File: src/rtl/alu8_issue_wb_if.sv
// Bundle of the instruction handshake, the alu8 operand/result bus, the retire
// outputs and the debug read port of alu8_issue_wb.
interface alu8_issue_wb_if #(
    parameter int DATA_W = 8,
    parameter int NREG   = 8
);
    localparam int AW = $clog2(NREG);

    // Instruction handshake
    logic              in_valid;
    logic              in_ready;
    logic [2:0]        in_op;
    logic [AW-1:0]     in_rd;
    logic [AW-1:0]     in_rs1;
    logic [AW-1:0]     in_rs2;
    logic [DATA_W-1:0] in_imm;

    // alu8 operand issue and result capture
    logic [2:0]        alu_funSel;
    logic [DATA_W-1:0] alu_a;
    logic [DATA_W-1:0] alu_b;
    logic [DATA_W-1:0] alu_result;
    logic              alu_zeroFlag;

    // Retire status
    logic              done;
    logic              err;
    logic [DATA_W-1:0] wb_data;
    logic              zero;

    // Debug register-file read
    logic [AW-1:0]     dbg_addr;
    logic [DATA_W-1:0] dbg_data;

    modport slave (
        input  in_valid, in_op, in_rd, in_rs1, in_rs2, in_imm,
        input  alu_result, alu_zeroFlag, dbg_addr,
        output in_ready, alu_funSel, alu_a, alu_b,
        output done, err, wb_data, zero, dbg_data
    );

    modport master (
        output in_valid, in_op, in_rd, in_rs1, in_rs2, in_imm,
        output alu_result, alu_zeroFlag, dbg_addr,
        input  in_ready, alu_funSel, alu_a, alu_b,
        input  done, err, wb_data, zero, dbg_data
    );
endinterface

File: src/rtl/alu8_issue_wb.sv
// Issue/writeback stage around the combinational alu8: accepts one
// instruction, presents registered operands to the ALU for one cycle, then
// writes the result (or an immediate) back to an internal register file.
module alu8_issue_wb #(
    parameter int DATA_W = 8,
    parameter int NREG   = 8
) (
    input  logic             clk,
    input  logic             rst,
    alu8_issue_wb_if.slave   bus
);
    localparam int AW = $clog2(NREG);

    typedef enum logic {
        IDLE = 1'b0,
        EXEC = 1'b1
    } state_t;

    state_t            state;
    state_t            stateNext;
    logic              acceptS;
    logic              retireS;

    logic [DATA_W-1:0] rf [NREG];

    logic [2:0]        opQ;
    logic [AW-1:0]     rdQ;
    logic [DATA_W-1:0] immQ;
    logic [DATA_W-1:0] aQ;
    logic [DATA_W-1:0] bQ;

    logic              doneQ;
    logic              errQ;
    logic [DATA_W-1:0] wbDataQ;
    logic              zeroQ;

    logic              wbEnS;
    logic [DATA_W-1:0] wbValS;
    logic              illegalS;
    logic              zeroUpdS;

    // State register; reset abandons any instruction in EXEC.
    always_ff @(posedge clk) begin
        if (rst) begin
            state <= IDLE;
        end else begin
            state <= stateNext;
        end
    end

    // Next state plus accept/retire strobes; EXEC always lasts one cycle.
    always_comb begin
        stateNext = state;
        acceptS   = 1'b0;
        retireS   = 1'b0;
        case (state)
            IDLE: begin
                if (bus.in_valid) begin
                    acceptS   = 1'b1;
                    stateNext = EXEC;
                end else begin
                    stateNext = IDLE;
                end
            end
            EXEC: begin
                retireS   = 1'b1;
                stateNext = IDLE;
            end
            default: begin
                stateNext = IDLE;
            end
        endcase
    end

    // Decode the latched opcode into writeback enable, value and flag update.
    always_comb begin
        wbEnS    = 1'b0;
        wbValS   = {DATA_W{1'b0}};
        illegalS = 1'b0;
        zeroUpdS = 1'b0;
        case (opQ)
            3'b000, 3'b001, 3'b010, 3'b011, 3'b111: begin
                wbEnS    = 1'b1;
                wbValS   = bus.alu_result;
                zeroUpdS = 1'b1;
            end
            3'b100: begin
                wbEnS  = 1'b1;
                wbValS = immQ;
            end
            default: begin
                illegalS = 1'b1;
            end
        endcase
    end

    // Latch instruction/operands on accept and capture retire status.
    always_ff @(posedge clk) begin
        if (rst) begin
            opQ     <= 3'b000;
            rdQ     <= {AW{1'b0}};
            immQ    <= {DATA_W{1'b0}};
            aQ      <= {DATA_W{1'b0}};
            bQ      <= {DATA_W{1'b0}};
            doneQ   <= 1'b0;
            errQ    <= 1'b0;
            wbDataQ <= {DATA_W{1'b0}};
            zeroQ   <= 1'b0;
        end else begin
            doneQ <= retireS;
            errQ  <= retireS & illegalS;
            if (acceptS) begin
                opQ  <= bus.in_op;
                rdQ  <= bus.in_rd;
                immQ <= bus.in_imm;
                aQ   <= rf[bus.in_rs1];
                bQ   <= rf[bus.in_rs2];
            end
            if (retireS) begin
                wbDataQ <= wbValS;
                if (zeroUpdS) begin
                    zeroQ <= bus.alu_zeroFlag;
                end
            end
        end
    end

    // Register file: cleared on reset, written once per retired legal op.
    always_ff @(posedge clk) begin
        if (rst) begin
            for (int i = 0; i < NREG; i++) begin
                rf[i] <= {DATA_W{1'b0}};
            end
        end else if (retireS && wbEnS) begin
            rf[rdQ] <= wbValS;
        end
    end

    assign bus.in_ready   = (state == IDLE);
    assign bus.alu_funSel = opQ;
    assign bus.alu_a      = aQ;
    assign bus.alu_b      = bQ;
    assign bus.done       = doneQ;
    assign bus.err        = errQ;
    assign bus.wb_data    = wbDataQ;
    assign bus.zero       = zeroQ;
    assign bus.dbg_data   = rf[bus.dbg_addr];
endmodule

File: src/flat_wrapper.sv
// flat-port wrapper written by rule: the top's interface ports become plain ports
module alu8_issue_wb_flat 
#(
    parameter int DATA_W = 8,
    parameter int NREG   = 8
)
  (clk, rst, bus_in_valid, bus_in_op, bus_in_rd, bus_in_rs1, bus_in_rs2, bus_in_imm, bus_alu_result, bus_alu_zeroFlag, bus_dbg_addr, bus_in_ready, bus_alu_funSel, bus_alu_a, bus_alu_b, bus_done, bus_err, bus_wb_data, bus_zero, bus_dbg_data);
  alu8_issue_wb_if #(.DATA_W(DATA_W), .NREG(NREG)) bus_i ();
  input  logic clk;
  input  logic rst;
  input wire logic [$bits(bus_i.in_valid)-1:0] bus_in_valid;
  input wire logic [$bits(bus_i.in_op)-1:0] bus_in_op;
  input wire logic [$bits(bus_i.in_rd)-1:0] bus_in_rd;
  input wire logic [$bits(bus_i.in_rs1)-1:0] bus_in_rs1;
  input wire logic [$bits(bus_i.in_rs2)-1:0] bus_in_rs2;
  input wire logic [$bits(bus_i.in_imm)-1:0] bus_in_imm;
  input wire logic [$bits(bus_i.alu_result)-1:0] bus_alu_result;
  input wire logic [$bits(bus_i.alu_zeroFlag)-1:0] bus_alu_zeroFlag;
  input wire logic [$bits(bus_i.dbg_addr)-1:0] bus_dbg_addr;
  output wire logic [$bits(bus_i.in_ready)-1:0] bus_in_ready;
  output wire logic [$bits(bus_i.alu_funSel)-1:0] bus_alu_funSel;
  output wire logic [$bits(bus_i.alu_a)-1:0] bus_alu_a;
  output wire logic [$bits(bus_i.alu_b)-1:0] bus_alu_b;
  output wire logic [$bits(bus_i.done)-1:0] bus_done;
  output wire logic [$bits(bus_i.err)-1:0] bus_err;
  output wire logic [$bits(bus_i.wb_data)-1:0] bus_wb_data;
  output wire logic [$bits(bus_i.zero)-1:0] bus_zero;
  output wire logic [$bits(bus_i.dbg_data)-1:0] bus_dbg_data;
  assign bus_i.in_valid = bus_in_valid;
  assign bus_i.in_op = bus_in_op;
  assign bus_i.in_rd = bus_in_rd;
  assign bus_i.in_rs1 = bus_in_rs1;
  assign bus_i.in_rs2 = bus_in_rs2;
  assign bus_i.in_imm = bus_in_imm;
  assign bus_i.alu_result = bus_alu_result;
  assign bus_i.alu_zeroFlag = bus_alu_zeroFlag;
  assign bus_i.dbg_addr = bus_dbg_addr;
  assign bus_in_ready = bus_i.in_ready;
  assign bus_alu_funSel = bus_i.alu_funSel;
  assign bus_alu_a = bus_i.alu_a;
  assign bus_alu_b = bus_i.alu_b;
  assign bus_done = bus_i.done;
  assign bus_err = bus_i.err;
  assign bus_wb_data = bus_i.wb_data;
  assign bus_zero = bus_i.zero;
  assign bus_dbg_data = bus_i.dbg_data;
  alu8_issue_wb #(.DATA_W(DATA_W), .NREG(NREG)) u_core (.clk(clk), .rst(rst), .bus(bus_i));
endmodule
File: config.mk
export PLATFORM = ihp-sg13g2
export DESIGN_NAME = alu8_issue_wb_flat
export DESIGN_NICKNAME = d
export VERILOG_FILES = /design/src/rtl/alu8_issue_wb_if.sv /design/src/rtl/alu8_issue_wb.sv /design/src/flat_wrapper.sv
export SDC_FILE = /design/constraint.sdc
export NUM_CORES = 1
export LEC_CHECK = 0
export BUFFER_PORTS_ARGS = -buffer_cell sg13g2_buf_1
export CAP_MARGIN = 10
export CORE_MARGIN = 18
export CORE_UTILIZATION = 64
export CTS_CLUSTER_DIAMETER = 40
export DETAILED_ROUTE_END_ITERATION = 6
export PLACE_DENSITY = 0.95
export SLEW_MARGIN = 20
export SYNTH_ARGS = -nofsm -noshare
export SYNTH_HDL_FRONTEND = slang
export SYNTH_SLANG_ARGS = --single-unit
File: constraint.sdc
create_clock -name clk -period 2.15 [get_ports clk]
set_clock_uncertainty 0.15 [all_clocks]
set_input_delay 0 -clock clk [delete_from_list [all_inputs] [get_ports clk]]
set_output_delay 0 -clock clk [all_outputs]
set_load 0.005 [all_outputs]
== Word-level counts from Yosys, hierarchy flattened ==
Memories as Yosys holds them, arrays and structs flattened. A register that Yosys moved wholly into a read port is not among the register bits.
Index checks and enable logic that the tools add are counted.

* Equal/unequal tests: 5
* Mux-type cells: 16
* Bitwise operators: 2
* Reductions and logical operators: 6

{| class="wikitable"
|+ Operator list
! operator !! count
|-
| $pmux 8 s2 || 1
|-
| $mux 1 || 12
|-
| $mux 8 || 1
|-
| $reduce_or 8->1 || 1
|-
| $eq 3x2->1 const B || 2
|-
| $eq 3x3->1 const B || 2
|-
| $reduce_or 6->1 || 1
|-
| $reduce_or 5->1 || 1
|-
| $eq 3x1->1 const B || 1
|-
| $logic_not 3->1 || 1
|-
| $mux 3 || 1
|-
| $pmux 1 s2 || 1
|-
| $reduce_and 2->1 || 1
|-
| $and 1x1->1 || 1
|-
| $logic_and 1x1->1 || 1
|-
| $not 1->1 || 1
|}

* Bits in registers: 26
* Memory bits (writable): 64
* Input port bits: 35
* Output and inout bits: 39
* Word-level logic and storage cells: 38
* Memories: 1

{| class="wikitable"
|+ Memory list
! name !! depth !! width !! rd ports !! clocked after memory_dff !! wr ports !! line !! RTL
|-
| u_core.rf || 8 || 8 || 3 || 2 || 8 || alu8_issue_wb.sv:24 || <nowiki>logic [DATA_W-1:0] rf [NREG];</nowiki>
|}

== Logic depth before layout (Yosys ltp) ==
Gate-level depths: netlist of the first run.

* Depth after elaboration: 9
* Depth in mapped cells: 7
* Mapped depth without buffers: 4

== Worst setup path after synthesis of the first run ==
Ideal clock, no wire load.

* Path kind: flip-flop to flip-flop
* Start: register u_core.opQ[1], in the netlist u_core.bus.alu_funSel[1]
* End: memory u_core.rf[6][0]
* Setup time: 0.122 ns
* Data arrival time: 0.857 ns
* Data required time: 1.878 ns
* Slack: 1.022 ns
* Cell stages (with the launch flop): 6
* Path buffers: 1
* Clock period less this slack: 1.128 ns
* Cells stage by stage: dfrbpq_1 > xor2_1 > a21oi_2 > nand4_1 > buf_4 > mux2_1

{| class="wikitable"
|+ RTL lines
! element !! line !! RTL
|-
| start: declaration || alu8_issue_wb.sv:26 || <nowiki>logic [2:0] opQ;</nowiki>
|-
| start signal: assignment || alu8_issue_wb.sv:113 || <nowiki>opQ <= bus.in_op;</nowiki>
|-
| end: declaration || alu8_issue_wb.sv:24 ||
|}

== Worst setup path in the final report of the first run ==
* Start: register u_core.state
* End: register u_core.immQ[2]

* Word-level cells in the longest chain between the ends: 1

{| class="wikitable"
|+ Ends and longest elaborated chain
! element !! line !! RTL
|-
| start: declaration || alu8_issue_wb.sv:19 || <nowiki>state_t state;</nowiki>
|-
| start signal: assignment || alu8_issue_wb.sv:47 || <nowiki>state <= stateNext;</nowiki>
|-
| $mux 1 || alu8_issue_wb.sv:56 || <nowiki>case (state)</nowiki>
|-
| end signal: assignment || alu8_issue_wb.sv:102 || <nowiki>immQ <= {DATA_W{1'b0}};</nowiki>
|-
| end signal: assignment || alu8_issue_wb.sv:115 || <nowiki>immQ <= bus.in_imm;</nowiki>
|-
| end: declaration || alu8_issue_wb.sv:28 || <nowiki>logic [DATA_W-1:0] immQ;</nowiki>
|}

No other way between the ends.
A chain may end at the register's enable or synchronous reset.

==> results of run 1 <==
## worst min-delay path by stage
stage	from	to	slack, ps	cells past startpoint
floorplan	bus_in_op[0]	u_core.bus.alu_funSel[0]	-40	2
global placement	bus_in_op[2]	u_core.bus.alu_funSel[2]	10	3
detailed placement	bus_in_imm[4]	u_core.immQ[4]	20	3
CTS	bus_in_imm[4]	u_core.immQ[4]	30	4
global route	bus_in_imm[3]	u_core.immQ[3]	50	4
finish	bus_in_imm[3]	u_core.immQ[3]	70	4
## worst max-delay path: stages, from the launching register on
cell           delay, ps
dfrbpq_1             240
buf_1                190
inv_1                140
buf_1                180
nand2_1              170
buf_1                190
nand2_1               80
a21oi_1               90
dlygate4sd3_1        390
## logic make-up (layout without fill, tap and decap cells)
logic type | after synthesis | count (layout)
mux | 105 | 105
compound gates | 135 | 135
flops | 106 | 106
xor+xnor | 1 | 1
buf+inv | 77 | 203
simple gates | 196 | 196
other cells | 1 | 106
## per-stage QoR
stage | instances | area, sq um | util, % | power (mW) | hold WS [ps]
final | 852 | 13600 | 76.8 | 4.27 | 66.2
after global routing | 852 | 13600 | 76.8 | 4.39 | 45.9
after CTS | 852 | 13600 | 76.8 | 4.26 | 29.3
after detailed placement | 790 | 12600 | 70.8 | 3.18 | 20.0
after global placement | 790 | 12600 | 70.8 | 3.16 | 14.3
after floorplan | 726 | 12300 | - | 3.08 | -44.2
## flip-flops by register name (all words and copies together), names as in the netlist, 3 cells and up
name                   cells
u_core.rf                 64
u_core.bus.alu_a           8
u_core.bus.alu_b           8
u_core.bus.wb_data         8
u_core.immQ                8
u_core.bus.alu_funSel      3
u_core.rdQ                 3
## power by group
group | switching [mW] | internal, mW
Sequential | 0.0313 | 2.74
Clock | 0.486 | 0.571
Combinational | 0.232 | 0.206
Total | 0.749 | 3.52
## metal layers
| metal | vias to the layer above | routed length, um |
|---|---|---|
| Metal1 | 2630 | - |
| Metal2 | 2506 | 12800 |
| Metal3 | 293 | 10000 |
| Metal4 | 6 | 1780 |
| Metal5 | - | 37 |
## area by class of cell
type | count | area share [%]
Clock inverter | 6 | 0.240
Tie cell | 106 | 5.65
Clock buffer | 17 | 2.88
Sequential cell | 106 | 38.1
Multi-Input combinational cell | 437 | 41.0
Timing Repair Buffer | 166 | 11.5
Inverter | 14 | 0.573
## cell usage in the layout, fill, tap and decap left out, types with 2 or more instances in the layout
cell	Yosys	layout
nor2b_1	65	65
a21oi_1	39	39
inv_1	13	19
buf_2	31	2
dlygate4sd3_1	0	39
nor2_2	2	2
a221oi_1	7	7
mux4_1	32	32
dfrbpq_1	106	106
tiehi	1	106
nand2_1	35	35
a21oi_2	2	2
o21ai_1	80	80
buf_8	5	16
nand3_1	2	2
mux2_1	73	73
nor3_2	2	2
nand4_1	2	2
nor3_1	10	10
a21o_1	7	7
buf_1	17	125
nor2_1	9	9
nand2b_1	65	65
==> summary.md, run 1 <==
| Metric | Value |
|---|---|
| Setup violations, final | `0` |
| Gpl congestion | `0.529` |
| GRT busiest layer | `Metal2` |
| CP Capture Type | `flop` |
| Initial antenna violation count | `0` |
| Slew headroom | `71.0%` |
| Die Y | `170 um` |
| Root Buffer | `buf_4` |
| Worst Setup Start Kind | `flop` |
| Count leader, synth | `dfrbpq_1` |
| Post_cts resized | `0` |
| Via count | `5435` |
| Mean post-synth cell area | `18.6 sq um` |
| Drt initial violations | `519` |
| Gr ovfl total | `0` |
| R2R depth | `8` |
| Mux cell area share after synthesis | `22.1%` |
| Hold Buf Count CTS | `39` |
| Worst EP required | `2220 ps` |
| CP endpoint | `u_core.immQ[2]` |
| Largest net degree at the start of global routing | `17` |
| Crit-path max FO | `8` |
| Fraction of the mapped netlist area in simple logic gates | `15.0%` |
| Worst setup margin | `224 ps` |
| P per Cell Area | `313 mW/mm^2` |
| Main combinational cell family by area after synthesis | `multiplexers` |
| DR WL/cell | `28.9 um` |
| Top post-synthesis cells by area | `dfrbpq_1 45%, mux2_1 11%, mux4_1 11%, o21ai_1 6.3%, nand2b_1 5.1%` |
| Xor/xnor cell area share of the yosys netlist | `0.126%` |
| Reg2Reg Capture Point | `u_core.immQ[2]` |
| Initial Util | `65.1%` |
| R2R Setup Slk | `220 ps` |
| Max Root-Sink Buffers | `2` |
| DRC | `0` |
| Arrival @ worst endpoint | `2000 ps` |
| Metal2 usage | `31.7%` |
| TritonCTS clock tree | `done` |
| Fillcell total | `650` |
| Slew @ Worst Pin | `726 ps` |
| First-pass GRT wire length | `38400 um` |
| Library cells used by synthesis | `29` |
| #FFs+latches synth | `106` |
| Final period util | `89.6%` |
| Unrepaired setup endpoints after global routing | `no` |
| TritonCTS sink count | `106` |
| R2r startpoint | `u_core.state` |
| Row count | `35` |
| Die ar. | `0.0290 sq mm` |
| Layout net count | `883` |
| Post-Route WL | `24600 um` |
| Die Wd | `170 um` |
| DP Worst Slack | `411 ps` |
| Synth top area share | `45.0%` |
| Sequential fraction of the synthesis area | `45.0%` |
| Crit path kind | `reg2reg` |
| Max_cap viols | `0` |
| Min-Delay Path Class | `in2reg` |
| Compound-Gate Fraction of Synth Area | `11.3%` |
| Synthesized area | `0.0115 sq mm` |
| Metal3 Use GR | `16.7%` |
| Mapped Cells | `621` |
| Fin crit period | `1930 ps` |
| Run status | `finished, violations left` |
| Worst vdd ir | `2.94 mV` |
| Total CTS buffers | `17` |
| Pins over their fanout limit | `1` |
| Commonest cells in the netlist | `106 x dfrbpq_1, 80 x o21ai_1, 73 x mux2_1` |
| Vias per cell | `6.38` |
| Fmax | `519 MHz` |
| Setup TNS | `0 ps` |
| Floorplan core area | `0.0177 sq mm` |
| Lkg Pwr | `358 nW` |
| Hpwl dp | `17700 um` |
| Vias in the first global route | `5341` |
| Routed Antenna Nets | `0` |
| Ports | `74` |
| Largest area contributor in the synthesized netlist | `dfrbpq_1` |
| Post-synth top flop | `dfrbpq_1` |
| Reg area | `0.00519 sq mm` |
| Buffers on Ports | `73` |
| Drt pass-1 iters | `5` |
| Clock-pin transition on the worst setup and hold timing paths | `40 ps` |
| Layout cell share with drive strength beyond 1 | `3.17%` |
| Setup Fix Bufs, Post-CTS | `0` |
| Final Max Tran Viols | `0` |
| Multi-input gate area | `0.00559 sq mm` |
| GR Util All Layers | `11.8%` |
| Layout area overhead | `18.0%` |
| Antenna diode count | `0` |
| H-tree Lvls | `4` |
| Worst-Skew Late Latency | `340 ps` |
| Failing checks | `fanout limit` |
| Tap cells | `0` |
| Hold Fails Final Rpt | `0` |
| YS warnings | `1` |
| CP Launch Point | `u_core.state` |
| Metal4 GRT Util | `0.631%` |
Note: power is estimated with default switching activity, not from simulation.
==> run 2: changes to the inputs <==
--- a/config.mk
+++ b/config.mk
@@ -11,6 +11,7 @@
 export CORE_UTILIZATION = 64
 export CTS_CLUSTER_DIAMETER = 40
 export DETAILED_ROUTE_END_ITERATION = 6
+export MAX_ROUTING_LAYER = Metal4
 export PLACE_DENSITY = 0.95
 export SLEW_MARGIN = 20
 export SYNTH_ARGS = -nofsm -noshare
==> constraint.sdc (replaced) <==
create_clock -name clk -period 2.3 [get_ports clk]
set_clock_uncertainty 0.15 [all_clocks]
set_input_delay 0 -clock clk [delete_from_list [all_inputs] [get_ports clk]]
set_output_delay 0 -clock clk [all_outputs]
set_load 0.005 [all_outputs]
==> run 2 against run 1 <==
The run still ends with fanout limit unresolved. Flip-flop and latch count is the same. Sequential share of layout area shrank 0.086 points. Sequential power shrank 6%. Cell area grew 0.23%. Non-clock buffer count grew 2. Worst hold slack lost 41 ps. Cell count grew 0.23%. First-iteration DRC count shrank 7.5%. Clock power shrank 7%.
==> summary.md, run 2 (synthesized netlist as in run 1, its figures left out) <==
| Metric | Value |
|---|---|
| Setup TNS | `0 ps (unchanged)` |
| Ports | `74 (unchanged)` |
| GR Util All Layers | `16.2% (+4.4 points)` |
| Largest register by flop count | `u_core.rf` |
| Worst Setup Start Kind | `flop` |
| WHS | `25.6 ps (-40.6 ps)` |
| Total CTS buffers | `17 (unchanged)` |
| Part of the power in registers | `64.9% (about the same)` |
| DR WL/cell | `28.8 um (-0.38%)` |
| First-pass GRT wire length | `38300 um (-0.30%)` |
| H-tree Lvls | `4 (unchanged)` |
| Gr ovfl total | `0 (unchanged)` |
| Die Y | `170 um (unchanged)` |
| Crit path kind | `reg2reg` |
| WL Metal4 | `1830 um (+3.1%)` |
| Largest net degree at the start of global routing | `17 (unchanged)` |
| Tap cells | `0 (unchanged)` |
| Gpl congestion | `0.660 (+25%)` |
| Post-Route WL | `24600 um (-0.15%)` |
| Failing checks | `fanout limit` |
| DRC | `0 (unchanged)` |
| Slew headroom | `71.3% (+0.31 points)` |
| Psw | `0.703 mW (-6.2%)` |
| Die Wd | `170 um (unchanged)` |
| Max reg flops | `64 (unchanged)` |
| Final period util | `82.6% (-6.9 points)` |
| Layout net count | `885 (+0.23%)` |
| Crit path cell chain | `buf_1 > inv_1 > buf_1 > nand2_1 > buf_1 > nand2_1 > a21oi_1 > dlygate4sd3_1` |
| Max_cap viols | `0 (unchanged)` |
| Slew @ Worst Pin | `718 ps (-7.89 ps)` |
| P per Cell Area | `293 mW/mm^2 (-6.6%)` |
| Slowest CP cell | `dlygate4sd3_1` |
| Cell mode on critical path | `buf_1` |
| Crit-path max FO | `8 (unchanged)` |
| CP peak stage delay | `390 ps (about the same)` |
| Initial Util | `65.1% (unchanged)` |
| Row count | `35 (unchanged)` |
| Pins over their fanout limit | `1 (unchanged)` |
| Worst-Skew Late Latency | `340 ps (about the same)` |
| Vias in the first global route | `5440 (+1.9%)` |
| Fmax | `526 MHz (+1.3%)` |
| Reg area | `0.00519 sq mm (unchanged)` |
| Multi-input gate area | `0.00559 sq mm (unchanged)` |
| Combinational cell fraction of total power | `10.3% (about the same)` |
| Clk network pwr share | `24.8% (about the same)` |
| Unrepaired setup endpoints after global routing | `no` |
| Post_cts resized | `0 (unchanged)` |
| Switching share of power | `17.6% (+0.035 points)` |
| Hpwl dp | `17600 um (-0.81%)` |
| P_int | `3.29 mW (-6.4%)` |
| Root Buffer | `buf_4` |
| Vias per cell | `6.31 (-1.1%)` |
| Arrival @ worst endpoint | `1970 ps (-30 ps)` |
| CP Capture Type | `flop` |
| Initial antenna violation count | `0 (unchanged)` |
| TritonCTS clock tree | `done` |
| Worst EP required | `2370 ps (+150 ps)` |
| Via count | `5390 (-0.83%)` |
| Uppermost routed layer | `Metal4` |
| WL Metal3 | `10200 um (+1.9%)` |
| Layout area overhead | `18.3%` |
| Hold Buf Count CTS | `41 (+5.1%)` |
| Fillcell total | `654 (+0.62%)` |
| Hold Fails Final Rpt | `0 (unchanged)` |
| Min-Delay Path Class | `in2reg` |
| Most frequent cells in the layout | `126 x buf_1, 106 x dfrbpq_1, 106 x tiehi` |
| Routed Antenna Nets | `0 (unchanged)` |
| Setup Fix Bufs, Post-CTS | `0 (unchanged)` |
| Buffers on Ports | `73 (unchanged)` |
| Drt pass-1 iters | `5 (unchanged)` |
| Fin crit period | `1900 ps (-24.6 ps)` |
| Drt initial violations | `480 (-7.5%)` |
| Antenna diode count | `0 (unchanged)` |
| Worst vdd ir | `5.31 mV (+80%)` |
| TritonCTS sink count | `106 (unchanged)` |
| Commonest non-fill, non-tap cell in the layout | `buf_1` |
| Setup violations, final | `0 (unchanged)` |
| Clock-pin transition on the worst setup and hold timing paths | `40 ps (about the same)` |
| Layout cell share with drive strength beyond 1 | `3.04% (-0.12 points)` |
| Run status | `finished, violations left` |
| Final Max Tran Viols | `0 (unchanged)` |
| Max Root-Sink Buffers | `2 (unchanged)` |
| Die ar. | `0.0290 sq mm (unchanged)` |
| Lkg Pwr | `358 nW (-0.13%)` |
| Metal2 wire length | `12600 um (-1.9%)` |
| Floorplan core area | `0.0177 sq mm (unchanged)` |
-- run 2: cell count changes in the layout (fill, tap and decap cells not counted) --
cell / change
buf_2: -1
buf_1: +1
dlygate4sd3_1: +2
-- run 2: area by class of cell --
type | count | area share [%]
inverters | 14 | 0.572
multi-input cells | 437 | 40.9
clock inverters | 6 | 0.239
clock buffers | 17 | 2.87
flip-flops and latches | 106 | 38.1
repair buffers | 168 | 11.7
tie cells | 106 | 5.64
-- run 2: metal layers --
metal | vias up | GRT usage (%)
Metal2 | 2473 | 30.9
Metal3 | 286 | 16.7
Metal4 | 0 | 0.725
Metal1 | 2631 | -
Metal5 | - | -
-- run 2: power groups by stage --
stage	Sequential [mW]	Clock [mW]	Combinational, mW
after floorplan	2.61	0	0.275
after global placement	2.61	0	0.337
after detailed placement	2.62	0	0.353
after CTS	2.59	1.00	0.398
after global routing	2.59	1.07	0.447
final	2.59	0.990	0.413
-- run 2: metrics by stage --
step           cells  cell area, sq um  total power [mW]  worst slack (ps)  utilization [%]
5_1_grt          854             13600              4.11               293             77.0
6_report         854             13600              3.99               399             77.0
3_3_place_gp     790             12600              2.95               714             70.8
2_1_floorplan    726             12300              2.88              1170                -
4_1_cts          854             13600              3.99               484             77.0
3_5_place_dp     790             12600              2.97               630             70.8
-- run 2: final timing paths --
| check | start | endpoint | slack [ps] | cells after the start |
|---|---|---|---|---|
| hold / removal | bus_in_rs1[0] | u_core.bus.alu_a[4] | 30 | 3 |
| setup reg to reg | u_core.state | u_core.immQ[2] | 400 | 8 |
| hold reg to reg | u_core.bus.wb_data[5] | u_core.bus.wb_data[5] | 160 | 2 |
| setup / recovery | u_core.state | u_core.immQ[2] | 400 | 8 |
-- run 2: critical path, delay by kind of cell (launching register included) --
kind	cells	cell delay, ps
buffers and inverters	5	1040
AOI/OAI and AO/OA	1	100
and+or+nand+nor	2	260
DFF	1	230
==> run 3: changes to the inputs <==
--- a/config.mk
+++ b/config.mk
@@ -8,11 +8,11 @@
 export BUFFER_PORTS_ARGS = -buffer_cell sg13g2_buf_1
 export CAP_MARGIN = 10
 export CORE_MARGIN = 18
-export CORE_UTILIZATION = 64
+export CORE_UTILIZATION = 54
 export CTS_CLUSTER_DIAMETER = 40
 export DETAILED_ROUTE_END_ITERATION = 6
 export MAX_ROUTING_LAYER = Metal4
-export PLACE_DENSITY = 0.95
+export PLACE_DENSITY = 0.89
 export SLEW_MARGIN = 20
 export SYNTH_ARGS = -nofsm -noshare
 export SYNTH_HDL_FRONTEND = slang
==> constraint.sdc (replaced) <==
create_clock -name clk -period 1.6 [get_ports clk]
set_clock_uncertainty 0.15 [all_clocks]
set_input_delay 0 -clock clk [delete_from_list [all_inputs] [get_ports clk]]
set_output_delay 0 -clock clk [all_outputs]
set_load 0.005 [all_outputs]
==> run 3 against run 2 <==
The run still ends with fanout limit unresolved. Die area is 14% higher. Critical path depth is 4 lower. Maximum frequency is 29% higher. Non-clock buffer count is 6 higher. Sequential share of layout area is 1.2 points lower. Core utilization is 9.6 points lower. Wire length is 2.4% lower. Cell count is 0.70% higher. Register-to-register slack worse by 270 ps. Flip-flop and latch count stayed put. Critical endpoint is now u_core.rf[2][1]. Largest power group unchanged. Highest routed layer unchanged.
==> summary.md, run 3 (synthesized netlist as in run 1, its figures left out) <==
| Metric | Value |
|---|---|
| TritonCTS sink count | `106 (unchanged)` |
| Initial antenna violation count | `0 (unchanged)` |
| Fin util | `67.4% (-9.6 points)` |
| Clk network pwr share | `34.6% (+9.8 points)` |
| Tap cells | `0 (unchanged)` |
| Setup Fix Bufs, Post-CTS | `0 (unchanged)` |
| Combinational cell fraction of total power | `8.9% (-1.4 points)` |
| Fmax | `681 MHz (+29%)` |
| Die Wd | `182 um (+7.0%)` |
| Worst EP required | `1630 ps (-740 ps)` |
| GR Util All Layers | `13.7% (-2.4 points)` |
| Part of the power in registers | `56.5% (-8.4 points)` |
| Largest net degree at the start of global routing | `17 (unchanged)` |
| Fin crit period | `1470 ps (-432 ps)` |
| First-pass GRT wire length | `37300 um (-2.5%)` |
| Drt initial violations | `433 (-9.8%)` |
| Crit path kind | `reg2reg` |
| Fillcell total | `930 (+42%)` |
| Reg area | `0.00519 sq mm (unchanged)` |
| Worst Setup Start Kind | `flop` |
| Commonest non-fill, non-tap cell in the layout | `buf_1` |
| Layout area overhead | `22.0%` |
| Row count | `38 (+8.6%)` |
| DR WL/cell | `27.9 um (-3.1%)` |
| Failing checks | `fanout limit` |
| Max reg flops | `64 (unchanged)` |
| Setup violations, final | `0 (unchanged)` |
| Crit path cell chain | `xor2_1 > a21oi_2 > nand3_1 > mux2_1` |
| TritonCTS clock tree | `done` |
| Ports | `74 (unchanged)` |
| Layout cell share with drive strength beyond 1 | `3.95% (+0.91 points)` |
| Die Y | `182 um (+7.0%)` |
| CP peak stage delay | `430 ps (+40 ps)` |
| Routed Antenna Nets | `0 (unchanged)` |
| Run status | `finished, violations left` |
| Lkg Pwr | `528 nW (+48%)` |
| Hpwl dp | `17300 um (-1.7%)` |
| Switching share of power | `17.0% (-0.60 points)` |
| Buffers on Ports | `73 (unchanged)` |
| H-tree Lvls | `4 (unchanged)` |
| Arrival @ worst endpoint | `1490 ps (-480 ps)` |
| Max_cap viols | `0 (unchanged)` |
| DP Worst Slack | `166 ps (-464 ps)` |
| Multi-input gate area | `0.00559 sq mm (about the same)` |
| DRC | `0 (unchanged)` |
| Slew @ Worst Pin | `488 ps (-230 ps)` |
| Unrepaired setup endpoints after global routing | `no` |
| Die ar. | `0.0332 sq mm (+14%)` |
| CP Capture Type | `flop` |
| Worst setup margin | `131 ps (-268 ps)` |
| Worst vdd ir | `8.88 mV (+67%)` |
| Layout net count | `891 (+0.68%)` |
| Slew headroom | `80.5% (+9.2 points)` |
| Antenna diode count | `0 (unchanged)` |
| Metal2 wire length | `12300 um (-2.0%)` |
| Largest register by flop count | `u_core.rf` |
| Most frequent cells in the layout | `127 x buf_1, 106 x dfrbpq_1, 106 x tiehi` |
| Initial Util | `55.2% (-9.9 points)` |
| Max Root-Sink Buffers | `2 (unchanged)` |
| Vias in the first global route | `5239 (-3.7%)` |
| P_int | `5.48 mW (+67%)` |
| Gr ovfl total | `0 (unchanged)` |
| Final period util | `91.8% (+9.1 points)` |
| Min-Delay Path Class | `in2reg` |
| Area after DPL | `0.0126 sq mm (+0.77%)` |
| Worst-Skew Late Latency | `300 ps (-40 ps)` |
| Hold Fails Final Rpt | `0 (unchanged)` |
| P per Cell Area | `469 mW/mm^2 (+60%)` |
| Clock-pin transition on the worst setup and hold timing paths | `30 ps (about the same)` |
| Drt pass-1 iters | `5 (unchanged)` |
| Post-Route WL | `24000 um (-2.4%)` |
| Root Buffer | `buf_8` |
| Psw | `1.12 mW (+60%)` |
| Design area | `0.0141 sq mm (+3.1%)` |
| Via count | `5228 (-3.0%)` |
| Vias per cell | `6.08 (-3.7%)` |
| Power Total | `6.60 mW (+65%)` |
| Gpl congestion | `0.655 (-0.79%)` |
| Total CTS buffers | `17 (unchanged)` |
| Slowest CP cell | `nand3_1` |
| WL Metal4 | `1000 um (-45%)` |
| WL Metal3 | `10700 um (+4.8%)` |
| Crit-path max FO | `8 (unchanged)` |
| Pins over their fanout limit | `1 (unchanged)` |
| Final Max Tran Viols | `0 (unchanged)` |
| Setup TNS | `0 ps (unchanged)` |
| Floorplan core area | `0.0209 sq mm (+18%)` |
run 3: layer usage:
layer	vias up	track usage [%]	share of wire (%)
Metal5	-	-	0
Metal1	2650	-	-
Metal2	2397	25.1	51
Metal3	181	15.5	45
Metal4	0	0.149	4.2
run 3: cell type report:
type	instances	share of cell area, %
inverters	14	0.554
repair buffers	174	11.8
flip-flops and latches	106	36.9
clock buffers	17	5.32
clock inverters	6	0.232
tie cells	106	5.47
multi-input cells	437	39.7
run 3: repair_timing:
item                                   4_1_cts  5_1_grt
setup endpoints to repair                    0        6
hold buffers                                39        0
resized for setup                            0        3
endpoints found under the hold margin       31        0
run 3: stage by stage:
stage	hold slack, ps	std cells
after global routing	30.2	860
after floorplan	-44.2	726
after CTS	7.55	860
after global placement	16.8	798
after detailed placement	20.2	798
final	31.8	860
run 3: worst max-delay path, delay by kind of cell, from the launching register on:
kind	cells	cell delay, ps
xor+xnor	1	160
flops	1	250
compound gates	1	130
mux	1	230
simple gates	1	430
run 3: path summary, 6_finish.rpt:
kind	start	endpoint	slack (ps)	depth (start not counted)
max	u_core.bus.alu_funSel[1]	u_core.rf[2][1]	130	4
max reg2reg	u_core.bus.alu_funSel[1]	u_core.rf[2][1]	130	4
min	bus_in_rs2[1]	u_core.bus.alu_b[0]	30	3
min reg2reg	u_core.bus.wb_data[3]	u_core.bus.wb_data[3]	160	2
run 3: power groups by stage:
stage          clock, mW  sequential [mW]  combinational, mW
3_3_place_gp           0             3.76              0.494
4_1_cts             2.30             3.73              0.570
6_report            2.29             3.73              0.588
2_1_floorplan          0             3.75              0.395
3_5_place_dp           0             3.76              0.509
5_1_grt             2.40             3.74              0.643
